`src/rtl/time_counter_if.sv`:
```
// Purpose: groups the time_counter control inputs and BCD digit/pulse outputs.
// master: the driver of the inputs and reader of the outputs (testbench / system side).
// slave : the time_counter core.
interface time_counter_if;
    logic       slow_clk_i;
    logic       set_en_i;
    logic       inc_min_i;
    logic       inc_hour_i;
    logic [1:0] hour_t_o;
    logic [3:0] hour_u_o;
    logic [2:0] min_t_o;
    logic [3:0] min_u_o;
    logic [2:0] sec_t_o;
    logic [3:0] sec_u_o;
    logic       tick_o;
    logic       day_wrap_o;

    modport master (
        output slow_clk_i, set_en_i, inc_min_i, inc_hour_i,
        input  hour_t_o, hour_u_o, min_t_o, min_u_o, sec_t_o, sec_u_o,
               tick_o, day_wrap_o
    );

    modport slave (
        input  slow_clk_i, set_en_i, inc_min_i, inc_hour_i,
        output hour_t_o, hour_u_o, min_t_o, min_u_o, sec_t_o, sec_u_o,
               tick_o, day_wrap_o
    );
endinterface

```
`src/rtl/time_counter.sv`:
```
// Purpose: 24-hour BCD timekeeping core. Counts seconds on rising edges of the
// divided slow clock in RUN mode; in SET mode holds seconds at 00 and advances
// minutes/hours on debounced pushbutton rising edges.
// Ports:
//   clk_i  - system clock
//   rst_i  - asynchronous active-high reset
//   bus    - time_counter_if.slave: slow_clk_i, set_en_i, inc_min_i, inc_hour_i in;
//            hour/min/sec BCD digits, tick_o, day_wrap_o out (all registered)
module time_counter #(
    parameter int unsigned SYNC_STAGES = 2
) (
    input  logic          clk_i,
    input  logic          rst_i,
    time_counter_if.slave bus
);

    localparam int unsigned N_IN = 3;
    localparam int unsigned IDX_SLOW = 0;
    localparam int unsigned IDX_MIN  = 1;
    localparam int unsigned IDX_HOUR = 2;

    typedef enum logic {
        ST_RUN = 1'b0,
        ST_SET = 1'b1
    } state_t;

    logic [N_IN-1:0]                  w_in;
    logic [SYNC_STAGES-1:0][N_IN-1:0] r_sync;
    logic [N_IN-1:0]                  r_hist;
    logic [N_IN-1:0]                  w_edge;

    state_t r_state;
    state_t w_state_next;

    logic [1:0] r_hour_t, w_hour_t;
    logic [3:0] r_hour_u, w_hour_u;
    logic [2:0] r_min_t,  w_min_t;
    logic [3:0] r_min_u,  w_min_u;
    logic [2:0] r_sec_t,  w_sec_t;
    logic [3:0] r_sec_u,  w_sec_u;
    logic       r_tick,   w_tick;
    logic       r_wrap,   w_wrap;

    assign w_in[IDX_SLOW] = bus.slow_clk_i;
    assign w_in[IDX_MIN]  = bus.inc_min_i;
    assign w_in[IDX_HOUR] = bus.inc_hour_i;

    // Synchronizer chains plus history flop; reset high so a level already
    // high at reset release is not seen as a rising edge.
    always_ff @(posedge clk_i or posedge rst_i) begin
        if (rst_i) begin
            r_sync <= '1;
            r_hist <= '1;
        end else begin
            r_sync <= {r_sync[SYNC_STAGES-2:0], w_in};
            r_hist <= r_sync[SYNC_STAGES-1];
        end
    end

    assign w_edge = r_sync[SYNC_STAGES-1] & ~r_hist;

    // Mode state register
    always_ff @(posedge clk_i or posedge rst_i) begin
        if (rst_i) begin
            r_state <= ST_RUN;
        end else begin
            r_state <= w_state_next;
        end
    end

    // Digit registers and output pulses
    always_ff @(posedge clk_i or posedge rst_i) begin
        if (rst_i) begin
            r_hour_t <= '0;
            r_hour_u <= '0;
            r_min_t  <= '0;
            r_min_u  <= '0;
            r_sec_t  <= '0;
            r_sec_u  <= '0;
            r_tick   <= 1'b0;
            r_wrap   <= 1'b0;
        end else begin
            r_hour_t <= w_hour_t;
            r_hour_u <= w_hour_u;
            r_min_t  <= w_min_t;
            r_min_u  <= w_min_u;
            r_sec_t  <= w_sec_t;
            r_sec_u  <= w_sec_u;
            r_tick   <= w_tick;
            r_wrap   <= w_wrap;
        end
    end

    // Next-state and next-digit logic
    always_comb begin
        w_state_next = bus.set_en_i ? ST_SET : ST_RUN;
        w_hour_t     = r_hour_t;
        w_hour_u     = r_hour_u;
        w_min_t      = r_min_t;
        w_min_u      = r_min_u;
        w_sec_t      = r_sec_t;
        w_sec_u      = r_sec_u;
        w_tick       = 1'b0;
        w_wrap       = 1'b0;

        case (r_state)
            ST_RUN: begin
                if (w_edge[IDX_SLOW]) begin
                    w_tick = 1'b1;
                    if (r_sec_u < 4'd9) begin
                        w_sec_u = r_sec_u + 4'd1;
                    end else begin
                        w_sec_u = 4'd0;
                        if (r_sec_t < 3'd5) begin
                            w_sec_t = r_sec_t + 3'd1;
                        end else begin
                            w_sec_t = 3'd0;
                            if (r_min_u < 4'd9) begin
                                w_min_u = r_min_u + 4'd1;
                            end else begin
                                w_min_u = 4'd0;
                                if (r_min_t < 3'd5) begin
                                    w_min_t = r_min_t + 3'd1;
                                end else begin
                                    w_min_t = 3'd0;
                                    // 23 -> 00 closes the day
                                    if (r_hour_t >= 2'd2 && r_hour_u >= 4'd3) begin
                                        w_hour_t = 2'd0;
                                        w_hour_u = 4'd0;
                                        w_wrap   = 1'b1;
                                    end else if (r_hour_u >= 4'd9) begin
                                        w_hour_u = 4'd0;
                                        w_hour_t = r_hour_t + 2'd1;
                                    end else begin
                                        w_hour_u = r_hour_u + 4'd1;
                                    end
                                end
                            end
                        end
                    end
                end
            end
            ST_SET: begin
                // Seconds pinned to 00; slow edges dropped; buttons never carry.
                w_sec_t = 3'd0;
                w_sec_u = 4'd0;
                if (w_edge[IDX_MIN]) begin
                    if (r_min_u < 4'd9) begin
                        w_min_u = r_min_u + 4'd1;
                    end else begin
                        w_min_u = 4'd0;
                        w_min_t = (r_min_t < 3'd5) ? r_min_t + 3'd1 : 3'd0;
                    end
                end
                if (w_edge[IDX_HOUR]) begin
                    if (r_hour_t >= 2'd2 && r_hour_u >= 4'd3) begin
                        w_hour_t = 2'd0;
                        w_hour_u = 4'd0;
                    end else if (r_hour_u >= 4'd9) begin
                        w_hour_u = 4'd0;
                        w_hour_t = r_hour_t + 2'd1;
                    end else begin
                        w_hour_u = r_hour_u + 4'd1;
                    end
                end
            end
            default: begin
                w_state_next = ST_RUN;
            end
        endcase
    end

    assign bus.hour_t_o   = r_hour_t;
    assign bus.hour_u_o   = r_hour_u;
    assign bus.min_t_o    = r_min_t;
    assign bus.min_u_o    = r_min_u;
    assign bus.sec_t_o    = r_sec_t;
    assign bus.sec_u_o    = r_sec_u;
    assign bus.tick_o     = r_tick;
    assign bus.day_wrap_o = r_wrap;

endmodule

```
`src/flat_wrapper.sv`:
```
// flat-port wrapper written by rule: the top's interface ports become plain ports
module time_counter_flat 
#(
    parameter int unsigned SYNC_STAGES = 2
)
  (clk_i, rst_i, bus_slow_clk_i, bus_set_en_i, bus_inc_min_i, bus_inc_hour_i, bus_hour_t_o, bus_hour_u_o, bus_min_t_o, bus_min_u_o, bus_sec_t_o, bus_sec_u_o, bus_tick_o, bus_day_wrap_o);
  time_counter_if bus_i ();
  input  logic clk_i;
  input  logic rst_i;
  input wire logic [$bits(bus_i.slow_clk_i)-1:0] bus_slow_clk_i;
  input wire logic [$bits(bus_i.set_en_i)-1:0] bus_set_en_i;
  input wire logic [$bits(bus_i.inc_min_i)-1:0] bus_inc_min_i;
  input wire logic [$bits(bus_i.inc_hour_i)-1:0] bus_inc_hour_i;
  output wire logic [$bits(bus_i.hour_t_o)-1:0] bus_hour_t_o;
  output wire logic [$bits(bus_i.hour_u_o)-1:0] bus_hour_u_o;
  output wire logic [$bits(bus_i.min_t_o)-1:0] bus_min_t_o;
  output wire logic [$bits(bus_i.min_u_o)-1:0] bus_min_u_o;
  output wire logic [$bits(bus_i.sec_t_o)-1:0] bus_sec_t_o;
  output wire logic [$bits(bus_i.sec_u_o)-1:0] bus_sec_u_o;
  output wire logic [$bits(bus_i.tick_o)-1:0] bus_tick_o;
  output wire logic [$bits(bus_i.day_wrap_o)-1:0] bus_day_wrap_o;
  assign bus_i.slow_clk_i = bus_slow_clk_i;
  assign bus_i.set_en_i = bus_set_en_i;
  assign bus_i.inc_min_i = bus_inc_min_i;
  assign bus_i.inc_hour_i = bus_inc_hour_i;
  assign bus_hour_t_o = bus_i.hour_t_o;
  assign bus_hour_u_o = bus_i.hour_u_o;
  assign bus_min_t_o = bus_i.min_t_o;
  assign bus_min_u_o = bus_i.min_u_o;
  assign bus_sec_t_o = bus_i.sec_t_o;
  assign bus_sec_u_o = bus_i.sec_u_o;
  assign bus_tick_o = bus_i.tick_o;
  assign bus_day_wrap_o = bus_i.day_wrap_o;
  time_counter #(.SYNC_STAGES(SYNC_STAGES)) u_core (.clk_i(clk_i), .rst_i(rst_i), .bus(bus_i));
endmodule
```
`config.mk`:
```
export PLATFORM = asap7
export DESIGN_NAME = time_counter_flat
export DESIGN_NICKNAME = d
export VERILOG_FILES = /design/src/rtl/time_counter_if.sv /design/src/rtl/time_counter.sv /design/src/flat_wrapper.sv
export SDC_FILE = /design/constraint.sdc
export NUM_CORES = 1
export LEC_CHECK = 0
export ABC_AREA = 0
export BUFFER_PORTS_ARGS = -buffer_cell BUFx2_ASAP7_75t_R
export CORE_MARGIN = 2.5
export CORE_UTILIZATION = 56
export CORNER = WC
export CTS_BUF_LIST = BUFx4_ASAP7_75t_R BUFx8_ASAP7_75t_R BUFx16f_ASAP7_75t_R
export DETAILED_ROUTE_END_ITERATION = 12
export PLACE_DENSITY = 0.9
export SETUP_SLACK_MARGIN = 10.0
export SLEW_MARGIN = 20
export SYNTH_ARGS = -nofsm -noshare
export SYNTH_HDL_FRONTEND = slang
export SYNTH_SLANG_ARGS = --single-unit
```
`constraint.sdc`:
```
# times in ps, capacitances in fF
create_clock -name clk_i -period 590 [get_ports clk_i]
set_clock_uncertainty 15 [all_clocks]
set_input_delay 0 -clock clk_i [delete_from_list [all_inputs] [get_ports clk_i]]
set_output_delay 0 -clock clk_i [all_outputs]
set_load 1 [all_outputs]
```
# Word-level counts from Yosys, hierarchy flattened

Index checks and enable logic that the tools add are counted.

$add $sub $neg: 6
$mul: 0
Div/mod/pow operators: 0
$lt $le $gt $ge: 7
Equality and inequality tests: 7
Shift-type cells: 0
Muxes and demuxes: 48
Bitwise logic cells: 3
Reduce and logical (&&, ||, !) cells: 4

Operator list:

| kind                  | count |
|---|---|
| $mux W4               | 15 |
| $mux W3               | 9 |
| $pmux W4 S2           | 3 |
| $mux W2               | 8 |
| $add A4 B1 Y4 const B | 3 |
| $pmux W3 S2           | 2 |
| $mux W1               | 10 |
| $lt A4 B4 Y1 const B  | 2 |
| $ne A2 B2 Y1 const B  | 4 |
| $add A3 B1 Y3 const B | 2 |
| $lt A3 B3 Y1 const B  | 2 |
| $ne A2 B1 Y1 const B  | 3 |
| $reduce_and A6 Y1     | 1 |
| $ge A4 B2 Y1 const B  | 1 |
| $ge A4 B4 Y1 const B  | 1 |
| $pmux W2 S2           | 1 |
| $reduce_and A4 Y1     | 1 |
| $and A3 B3 Y3         | 1 |
| $not A3 Y3            | 1 |
| $add A2 B1 Y2 const B | 1 |
| $ge A2 B2 Y1 const B  | 1 |
| $reduce_and A2 Y1     | 1 |
| $logic_and A1 B1 Y1   | 1 |
| $not A1 Y1            | 1 |

Register bits: 32
Bits in latches: 0
Memory bits (writable): 0
Bits in read-only memories: 0
Bits of input ports: 6
Output and inout bits: 22
Word-level logic and storage cells: 87
Memories kept: 0

# Longest topological paths before layout

Gate-level depths: netlist (run 1).

Word-level depth: 9
Depth in mapped cells: 7
Mapped depth without buffers: 5

# Worst setup path before layout (run 1)

Ideal clock, no wire load.

Kind: flip-flop to flip-flop
Start point: register u_core.r_sec_t[0] (netlist: u_core.bus.sec_t_o[0])
End point: register u_core.r_min_t[1] (netlist: u_core.bus.min_t_o[1])
Setup time: 41.1 ps
Arrival time: 405.0 ps
Required time: 533.9 ps
Slack: 128.9 ps
Stages on the path, launching flop included: 6
Path buffers: 0
Clock period less this slack: 461.1 ps
Path through: DFFASRHQNx1 AO21x2 OR5x2 AND2x4 OR4x1 AOI22x1

Word-level cells in the longest chain between the ends: 3

RTL lines:

| what                               | line                | text |
|---|---|---|
| from (decl)                        | time_counter.sv:39  | `logic [2:0] r_sec_t, w_sec_t;` |
| from (signal assigned)             | time_counter.sv:87  | `r_sec_t <= w_sec_t;` |
| $lt A3 B3 Y1                       | time_counter.sv:114 | `if (r_sec_t < 3'd5) begin` |
| $ne A2 B2 Y1 (no source line)      | --                  |  |
| $reduce_and A4 Y1 (no source line) | --                  |  |
| to (signal assigned)               | time_counter.sv:85  | `r_min_t <= w_min_t;` |
| to (decl)                          | time_counter.sv:37  | `logic [2:0] r_min_t, w_min_t;` |

Every way passes these cells.
A chain may end at the register's enable or synchronous reset.

# Worst setup path after layout (run 1)

Same ends and word-level chain as after synthesis.

==> impl_metrics.env, run 1 <==
export IMPL_clockBufferDepth=2
export IMPL_initial_core_util=0.583
export IMPL_cp_slowest_cell="DFFASRHQNx1"
export IMPL_ios=28
export IMPL_post_synth_inst_count=161
export IMPL_detail_route_wl_per_cell_um=1.45
export IMPL_hold_viol=0
export IMPL_startpoint_type="flip-flop"
export IMPL_hp_start="bus_inc_min_i"
export IMPL_path_cells="AO21x2, OR5x2, AND2x4, OR4x1, AOI22x1"
export IMPL_register_area_um2=12.1
export IMPL_vdd_drop_max_mv=2.21
export IMPL_grt_usage=0.0389
export IMPL_cts_sinks=32
export IMPL_drc_errors=0
export IMPL_drt_total_wl_um=410
export IMPL_cts_htree_levels=2
export IMPL_slowest_delay_ps=128
export IMPL_vias=1626
export IMPL_r2r_start="u_core.bus.sec_t_o[0]"
export IMPL_setup_viol=0
export IMPL_multi_input_area_um2=8.73
export IMPL_crit_type="reg -> reg"
export IMPL_dp_cells=257
export IMPL_drtPass1Iterations=4
export IMPL_synth_top_area_frac=0.526
export IMPL_fp_dieW_um=11.4
export IMPL_syn_to_final_growth_pct=27.1
export IMPL_finalMaxSlewViolations=0
export IMPL_ant_nets=0
export IMPL_root_buffer="BUFx4"
export IMPL_pwr_density_cell_nw_per_um2=4780
export IMPL_tightestPinTransition_ps=226
export IMPL_clkTransAtPathRegs_ps=28
export IMPL_crit_family="simple AND/OR/NAND/NOR gates"
export IMPL_yosysUniqueCellTypes=27
export IMPL_critPathMaxFanout=7
export IMPL_syn_avg_cell_area_um2=0.143
export IMPL_fillers=195
export IMPL_worstSkewPairLatency_ps=76
export IMPL_relSlewSlack=0.294
export IMPL_ys_warn_count=1
export IMPL_netlist_top_cells_area="DFFASRHQNx1 (53%), INVx1 (6.6%), AO21x1 (5.7%)"
export IMPL_nNetsFinal=242
export IMPL_finalSetupTns_ps=0
export IMPL_hold_depth=5
export IMPL_cp_required_ps=617
export IMPL_netlist_area_um2=23.1
export IMPL_cts_setup_buffers=0
export IMPL_die_area_um2=130
export IMPL_fmax_mhz=2090
export IMPL_timing_critical_path_buf_inv=0
export IMPL_core_um2=39.6
export IMPL_cts_tree="built"
export IMPL_r2r_setup_slack_ps=111
export IMPL_n_antenna_cell=0
export IMPL_maxCapViolCount=0
export IMPL_rsz0062_at_grt="false"
export IMPL_run_status="completed"
export IMPL_grt_max_degree=33
export IMPL_p_leak_nw=286
export IMPL_place_congestion=0.490
export IMPL_rows=23
export IMPL_cts_inserted_buffers=5
export IMPL_fin_crit_ps=479
export IMPL_globalRouteOverflowTotal=0
export IMPL_reg2reg_depth=5
export IMPL_via_per_inst=5.77
export IMPL_die_h_um=11.4
export IMPL_io_buffers=27
export IMPL_yosys_area_top_type="DFFASRHQNx1"
export IMPL_drive_above_1_share=0.305
export IMPL_hold_class="in -> reg"
export IMPL_final_cells=282
export IMPL_first_global_vias=1504
export IMPL_period_share=0.812
export IMPL_worst_setup_path_end_kind="flip-flop"
export IMPL_drtIter0Drc=66
export IMPL_whs_endpoint="u_core.r_sync[1]"
export IMPL_postSynthRegisterBits=32
export IMPL_crit_arrival_ps=506
export IMPL_dpl_hpwl_um=307
export IMPL_grt_pass1_wl_um=678
export IMPL_r2r_end="u_core.bus.min_t_o[1]"
export IMPL_ys_seq_area_frac=0.526
==> worst min-delay path, delay by kind of cell <==
family                 cells  cell delay (ps)
buffers and inverters      5              130
==> final cells by class <==
class | instances | area share
sequential | 32 | 0.414
tie | 32 | 0.0478
timing repair buffer | 45 | 0.112
multi-input combinational | 85 | 0.298
clock buffer | 7 | 0.0294
inverter | 35 | 0.0528
tap | 46 | 0.0458
==> cells in the final DEF (no fill, tap or decap), drive strengths merged <==
cell,count
OR2,4
OAI21,5
AOI21,6
OR4,4
TIEHI,32
BUF,52
OA31,1
AND4,2
AO21,16
OR3,8
AO31,2
DFFASRHQN,32
AOI22,1
INV,35
NOR2,5
OAI22,1
AND2,4
AND3,11
XNOR2,1
OA21,4
AO32,3
NAND2,6
OR5,1
==> how the worst max path moves through the flow <==
stage	end	depth (start not counted)	startpoint
CTS	u_core.bus.min_t_o[1]	5	u_core.bus.sec_t_o[0]
global placement	u_core.bus.min_t_o[1]	5	u_core.bus.sec_t_o[0]
finish	u_core.bus.min_t_o[1]	5	u_core.bus.sec_t_o[0]
floorplan	u_core.bus.min_t_o[1]	5	u_core.bus.sec_t_o[0]
detailed placement	u_core.bus.min_t_o[1]	5	u_core.bus.sec_t_o[0]
global route	u_core.bus.min_t_o[1]	5	u_core.bus.sec_t_o[0]
==> state kept, by name, indices dropped and copies added (netlist names) <==
signal,count
u_core.bus.min_t_o,3
u_core.bus.sec_u_o,4
u_core.r_state,1
u_core.bus.sec_t_o,3
u_core.bus.day_wrap_o,1
u_core.bus.hour_t_o,2
u_core.bus.tick_o,1
u_core.bus.min_u_o,4
u_core.r_sync,6
u_core.bus.hour_u_o,4
u_core.r_hist,3
==> per-stage QoR <==
| stage | instance area, µm² | hold WS (ps) | power (W) | setup WS, ps | utilization |
|---|---|---|---|---|---|
| after detailed placement | 27.1 | -8.05 | 0.000104 | 113 | 0.685 |
| after CTS | 29.3 | 9.74 | 0.000141 | 111 | 0.740 |
| final | 29.3 | 14.0 | 0.000140 | 111 | 0.740 |
| after global routing | 29.3 | 11.7 | 0.000146 | 97.5 | 0.740 |
| after global placement | 27.1 | -8.20 | 0.000103 | 120 | 0.685 |
| after floorplan | 24.4 | -33.9 | 0.0000933 | 129 | - |
==> power by group <==
group / internal (W) / switching [W]
Clock: 0.0000208 / 0.0000150
Sequential: 0.0000498 / 0.0000117
Combinational: 0.0000215 / 0.0000210
Total: 0.0000922 / 0.0000477
==> Yosys cell counts, drive strengths merged <==
| cell | number |
|---|---|
| NAND2 | 6 |
| OR5 | 1 |
| OR4 | 4 |
| AOI21 | 6 |
| AO31 | 2 |
| AO21 | 16 |
| AND4 | 2 |
| TIEHI | 1 |
| DFFASRHQN | 32 |
| AND3 | 11 |
| XNOR2 | 1 |
| OR3 | 8 |
| BUF | 8 |
| OAI21 | 5 |
| INV | 35 |
| OR2 | 4 |
| AO32 | 3 |
| OA21 | 4 |
| OA31 | 1 |
| AOI22 | 1 |
| AND2 | 4 |
| OAI22 | 1 |
| NOR2 | 5 |
==> kinds of logic (layout without fill, tap and decap cells) <==
kind of cell    after synthesis  after routing  synth area share
xor+xnor                      1              1           0.00696
buf+inv                      43             87            0.0930
simple gates                 45             45             0.180
other cells                   1             32           0.00190
flops                        32             32             0.526
compound gates               39             39             0.192
==> metal layers <==
layer  wire, µm  global-route usage  vias to the layer above
M7            0                   0                        -
M6            0                   0                        0
M5           10             0.00977                        0
M4           42              0.0221                       18
M3          212              0.0809                       93
M2          144              0.0756                      876
M1            -                   -                      639
==> repair_timing <==
item | 4_1_cts | 5_1_grt
resized for setup | 0 | 0
setup endpoints to repair | 0 | 0
hold buffers | 18 | 0
endpoints found under the hold margin | 36 | 0
Power figures use the tool's default switching activity.
==> inputs of run 2 (changes only) <==
--- a/config.mk
+++ b/config.mk
@@ -5,14 +5,14 @@
 export SDC_FILE = /design/constraint.sdc
 export NUM_CORES = 1
 export LEC_CHECK = 0
-export ABC_AREA = 0
+export ABC_AREA = 1
 export BUFFER_PORTS_ARGS = -buffer_cell BUFx2_ASAP7_75t_R
 export CORE_MARGIN = 2.5
-export CORE_UTILIZATION = 56
+export CORE_UTILIZATION = 52
 export CORNER = WC
 export CTS_BUF_LIST = BUFx4_ASAP7_75t_R BUFx8_ASAP7_75t_R BUFx16f_ASAP7_75t_R
 export DETAILED_ROUTE_END_ITERATION = 12
-export PLACE_DENSITY = 0.9
+export PLACE_DENSITY = 0.88
 export SETUP_SLACK_MARGIN = 10.0
 export SLEW_MARGIN = 20
 export SYNTH_ARGS = -nofsm -noshare
==> constraint.sdc (replaced) <==
# times in ps, capacitances in fF
create_clock -name clk_i -period 410 [get_ports clk_i]
set_clock_uncertainty 15 [all_clocks]
set_input_delay 0 -clock clk_i [delete_from_list [all_inputs] [get_ports clk_i]]
set_output_delay 0 -clock clk_i [all_outputs]
set_load 1 [all_outputs]
==> run 2 against run 1 <==
Clock power increased by 35%; critical path depth unchanged; highest routed layer unchanged; first-iteration DRC count down 23%; worst setup slack got worse by 81 ps; total power grew 62%; combinational power up 120%.
==> impl_metrics.env, run 2 <==
export IMPL_m4_length_um=50
export IMPL_critPathMaxFanout=7
export IMPL_p_leak_nw=314
export IMPL_drc_errors=0
export IMPL_pwr_density_cell_nw_per_um2=6990
export IMPL_hold_class="in -> async"
export IMPL_fin_ws_ps=29.3
export IMPL_cts_inserted_buffers=5
export IMPL_crit_arrival_ps=412
export IMPL_period_share=0.928
export IMPL_n_antenna_cell=0
export IMPL_rows=25
export IMPL_startpoint_type="flip-flop"
export IMPL_async_reset_ff_frac=1.00
export IMPL_top_register="u_core.r_sync"
export IMPL_run_status="completed"
export IMPL_drtPass1Iterations=2
export IMPL_final_common_cell="BUFx2"
export IMPL_syn_to_final_growth_pct=28.5
export IMPL_r2r_end="u_core.bus.min_t_o[2]"
export IMPL_drive_above_1_share=0.319
export IMPL_reg2reg_depth=5
export IMPL_cts_tree="built"
export IMPL_cts_sinks=32
export IMPL_vdd_drop_max_mv=1.57
export IMPL_synth_top_area_frac=0.480
export IMPL_grt_max_degree=33
export IMPL_ant_nets=0
export IMPL_root_buffer="BUFx4"
export IMPL_ios=28
export IMPL_fmax_mhz=2630
export IMPL_fin_crit_ps=381
export IMPL_die_h_um=12.0
export IMPL_die_area_um2=143
export IMPL_globalRouteOverflowTotal=0
export IMPL_relSlewSlack=0.280
export IMPL_worstSkewPairLatency_ps=79
export IMPL_largest_reg_flops=6
export IMPL_crit_type="reg -> reg"
export IMPL_core_um2=46.7
export IMPL_ys_warn_count=1
export IMPL_fp_dieW_um=12.0
export IMPL_yosysUniqueCellTypes=24
export IMPL_pre_cts_ws_ps=37.0
export IMPL_clockBufferDepth=2
export IMPL_cts_repair_resized=0
export IMPL_drt_total_wl_um=474
export IMPL_cp_required_ps=441
export IMPL_synth_commonest_cells="INVx1 (37), DFFASRHQNx1 (32), OAI21x1 (25), NAND2x1 (14)"
export IMPL_dpl_hpwl_um=363
export IMPL_clkTransAtPathRegs_ps=32
export IMPL_io_buffers=27
export IMPL_detail_route_wl_per_cell_um=1.48
export IMPL_netlist_area_um2=25.3
export IMPL_drtIter0Drc=51
export IMPL_grt_usage=0.0434
export IMPL_final_cells=320
export IMPL_tightestPinTransition_ps=230
export IMPL_post_synth_inst_count=181
export IMPL_via_per_inst=5.66
export IMPL_vias=1811
export IMPL_syn_avg_cell_area_um2=0.140
export IMPL_ys_seq_area_frac=0.480
export IMPL_finalSetupTns_ps=0
export IMPL_setup_viol=0
export IMPL_hold_viol=0
export IMPL_wl_m2_um=155
export IMPL_layout_common_cells="BUFx2 (53), INVx1 (36), DFFASRHQNx1 (32), TIEHIx1 (32), OAI21x1 (25)"
export IMPL_maxCapViolCount=0
export IMPL_yosys_area_top_type="DFFASRHQNx1"
export IMPL_nNetsFinal=275
export IMPL_rsz0062_at_grt="false"
export IMPL_finalMaxSlewViolations=0
export IMPL_r2r_setup_slack_ps=29
export IMPL_r2r_start="u_core.bus.sec_t_o[2]"
export IMPL_routed_wl_m3_um=252
export IMPL_dp_cells=294
export IMPL_synth_most_common_cell="INVx1"
export IMPL_netlist_top_cells_area="DFFASRHQNx1 (48%), OAI21x1 (12%), INVx1 (6.4%)"
export IMPL_place_congestion=0.511
export IMPL_initial_core_util=0.541
export IMPL_cts_htree_levels=2
export IMPL_postSynthRegisterBits=32
export IMPL_synth_main_ff_cell="DFFASRHQNx1"
export IMPL_first_global_vias=1694
export IMPL_grt_pass1_wl_um=791
export IMPL_worst_setup_path_end_kind="flip-flop"
[run 2: changes by cell type in the layout (fill, tap and decap cells not counted), sizes merged, moves of 3 or more]
cell   previous run  this run
AO32              3         0
NAND2             6        17
OAI21             5        25
BUF              52        59
OR2               4         0
AND3             11         5
AO21             16        13
NOR2              5        11
OR3               8         3
AOI21             6         9
INV              35        46
NAND3             0         3
[run 2: worst max-delay path by stage]
| stage | from | end | slack (ps) | cells past startpoint |
|---|---|---|---|---|
| 3_3_place_gp | u_core.bus.sec_t_o[2] | u_core.bus.min_t_o[2] | 42 | 5 |
| 6_report | u_core.bus.sec_t_o[2] | u_core.bus.min_t_o[2] | 29 | 5 |
| 2_1_floorplan | u_core.bus.min_u_o[0] | u_core.bus.hour_u_o[2] | 45 | 6 |
| 5_1_grt | u_core.bus.sec_t_o[2] | u_core.bus.min_t_o[0] | 17 | 5 |
| 3_5_place_dp | u_core.bus.sec_t_o[2] | u_core.bus.min_t_o[1] | 37 | 5 |
| 4_1_cts | u_core.bus.sec_t_o[2] | u_core.bus.min_t_o[2] | 32 | 5 |
[run 2: power breakdown]
part           total [W]  internal [W]  switching, W
logic          0.0000950     0.0000431     0.0000516
registers      0.0000832     0.0000713     0.0000118
clock network  0.0000485     0.0000246     0.0000240
[run 2: critical path, cell delays in order, from the launching register on]
cell	delay, ps
DFFASRHQNx1	119
AOI21x1	44
AOI21x1	35
NOR3x1	70
NAND2x2	39
OAI21x1	25
[run 2: cell families after synthesis]
logic type             share of synthesized area
other                                    0.00173
buffers and inverters                     0.0930
AND/OR/NAND/NOR                            0.195
AO/OA/AOI/OAI                              0.218
flip-flops                                 0.480
XOR/XNOR                                  0.0127
[run 2: area by class of cell]
class	instances	area, µm²
Clock inverter	2	0.117
Sequential cell	32	12.1
Tap cell	50	1.46
Clock buffer	6	0.685
Inverter	44	2.06
Fill cell	250	14.2
Tie cell	32	1.40
Timing Repair Buffer	53	3.86
Multi-Input combinational cell	101	10.7
[run 2: per-stage QoR]
stage / instance area (µm²) / power, W / hold slack, ps / util
after CTS: 32.4 / 0.000227 / 6.78 / 0.695
after global routing: 32.4 / 0.000236 / 8.72 / 0.695
after floorplan: 26.6 / 0.000153 / -33.9 / -
final: 32.4 / 0.000227 / 11.2 / 0.695
after detailed placement: 30.3 / 0.000177 / -8.07 / 0.650
after global placement: 30.3 / 0.000176 / -8.20 / 0.650
[run 2: what timing repair did]
action	4_1_cts	5_1_grt
setup buffers	0	0
hold buffers	18	0
hold endpoints to repair	36	0
[run 2: layer usage]
layer | share of wire | up-vias | global-route usage
M7 | 0 | - | 0
M6 | 0 | 0 | 0
M5 | 0.034 | 0 | 0.0126
M4 | 0.11 | 22 | 0.0215
M3 | 0.53 | 91 | 0.0937
M2 | 0.33 | 992 | 0.0825
M1 | - | 706 | -
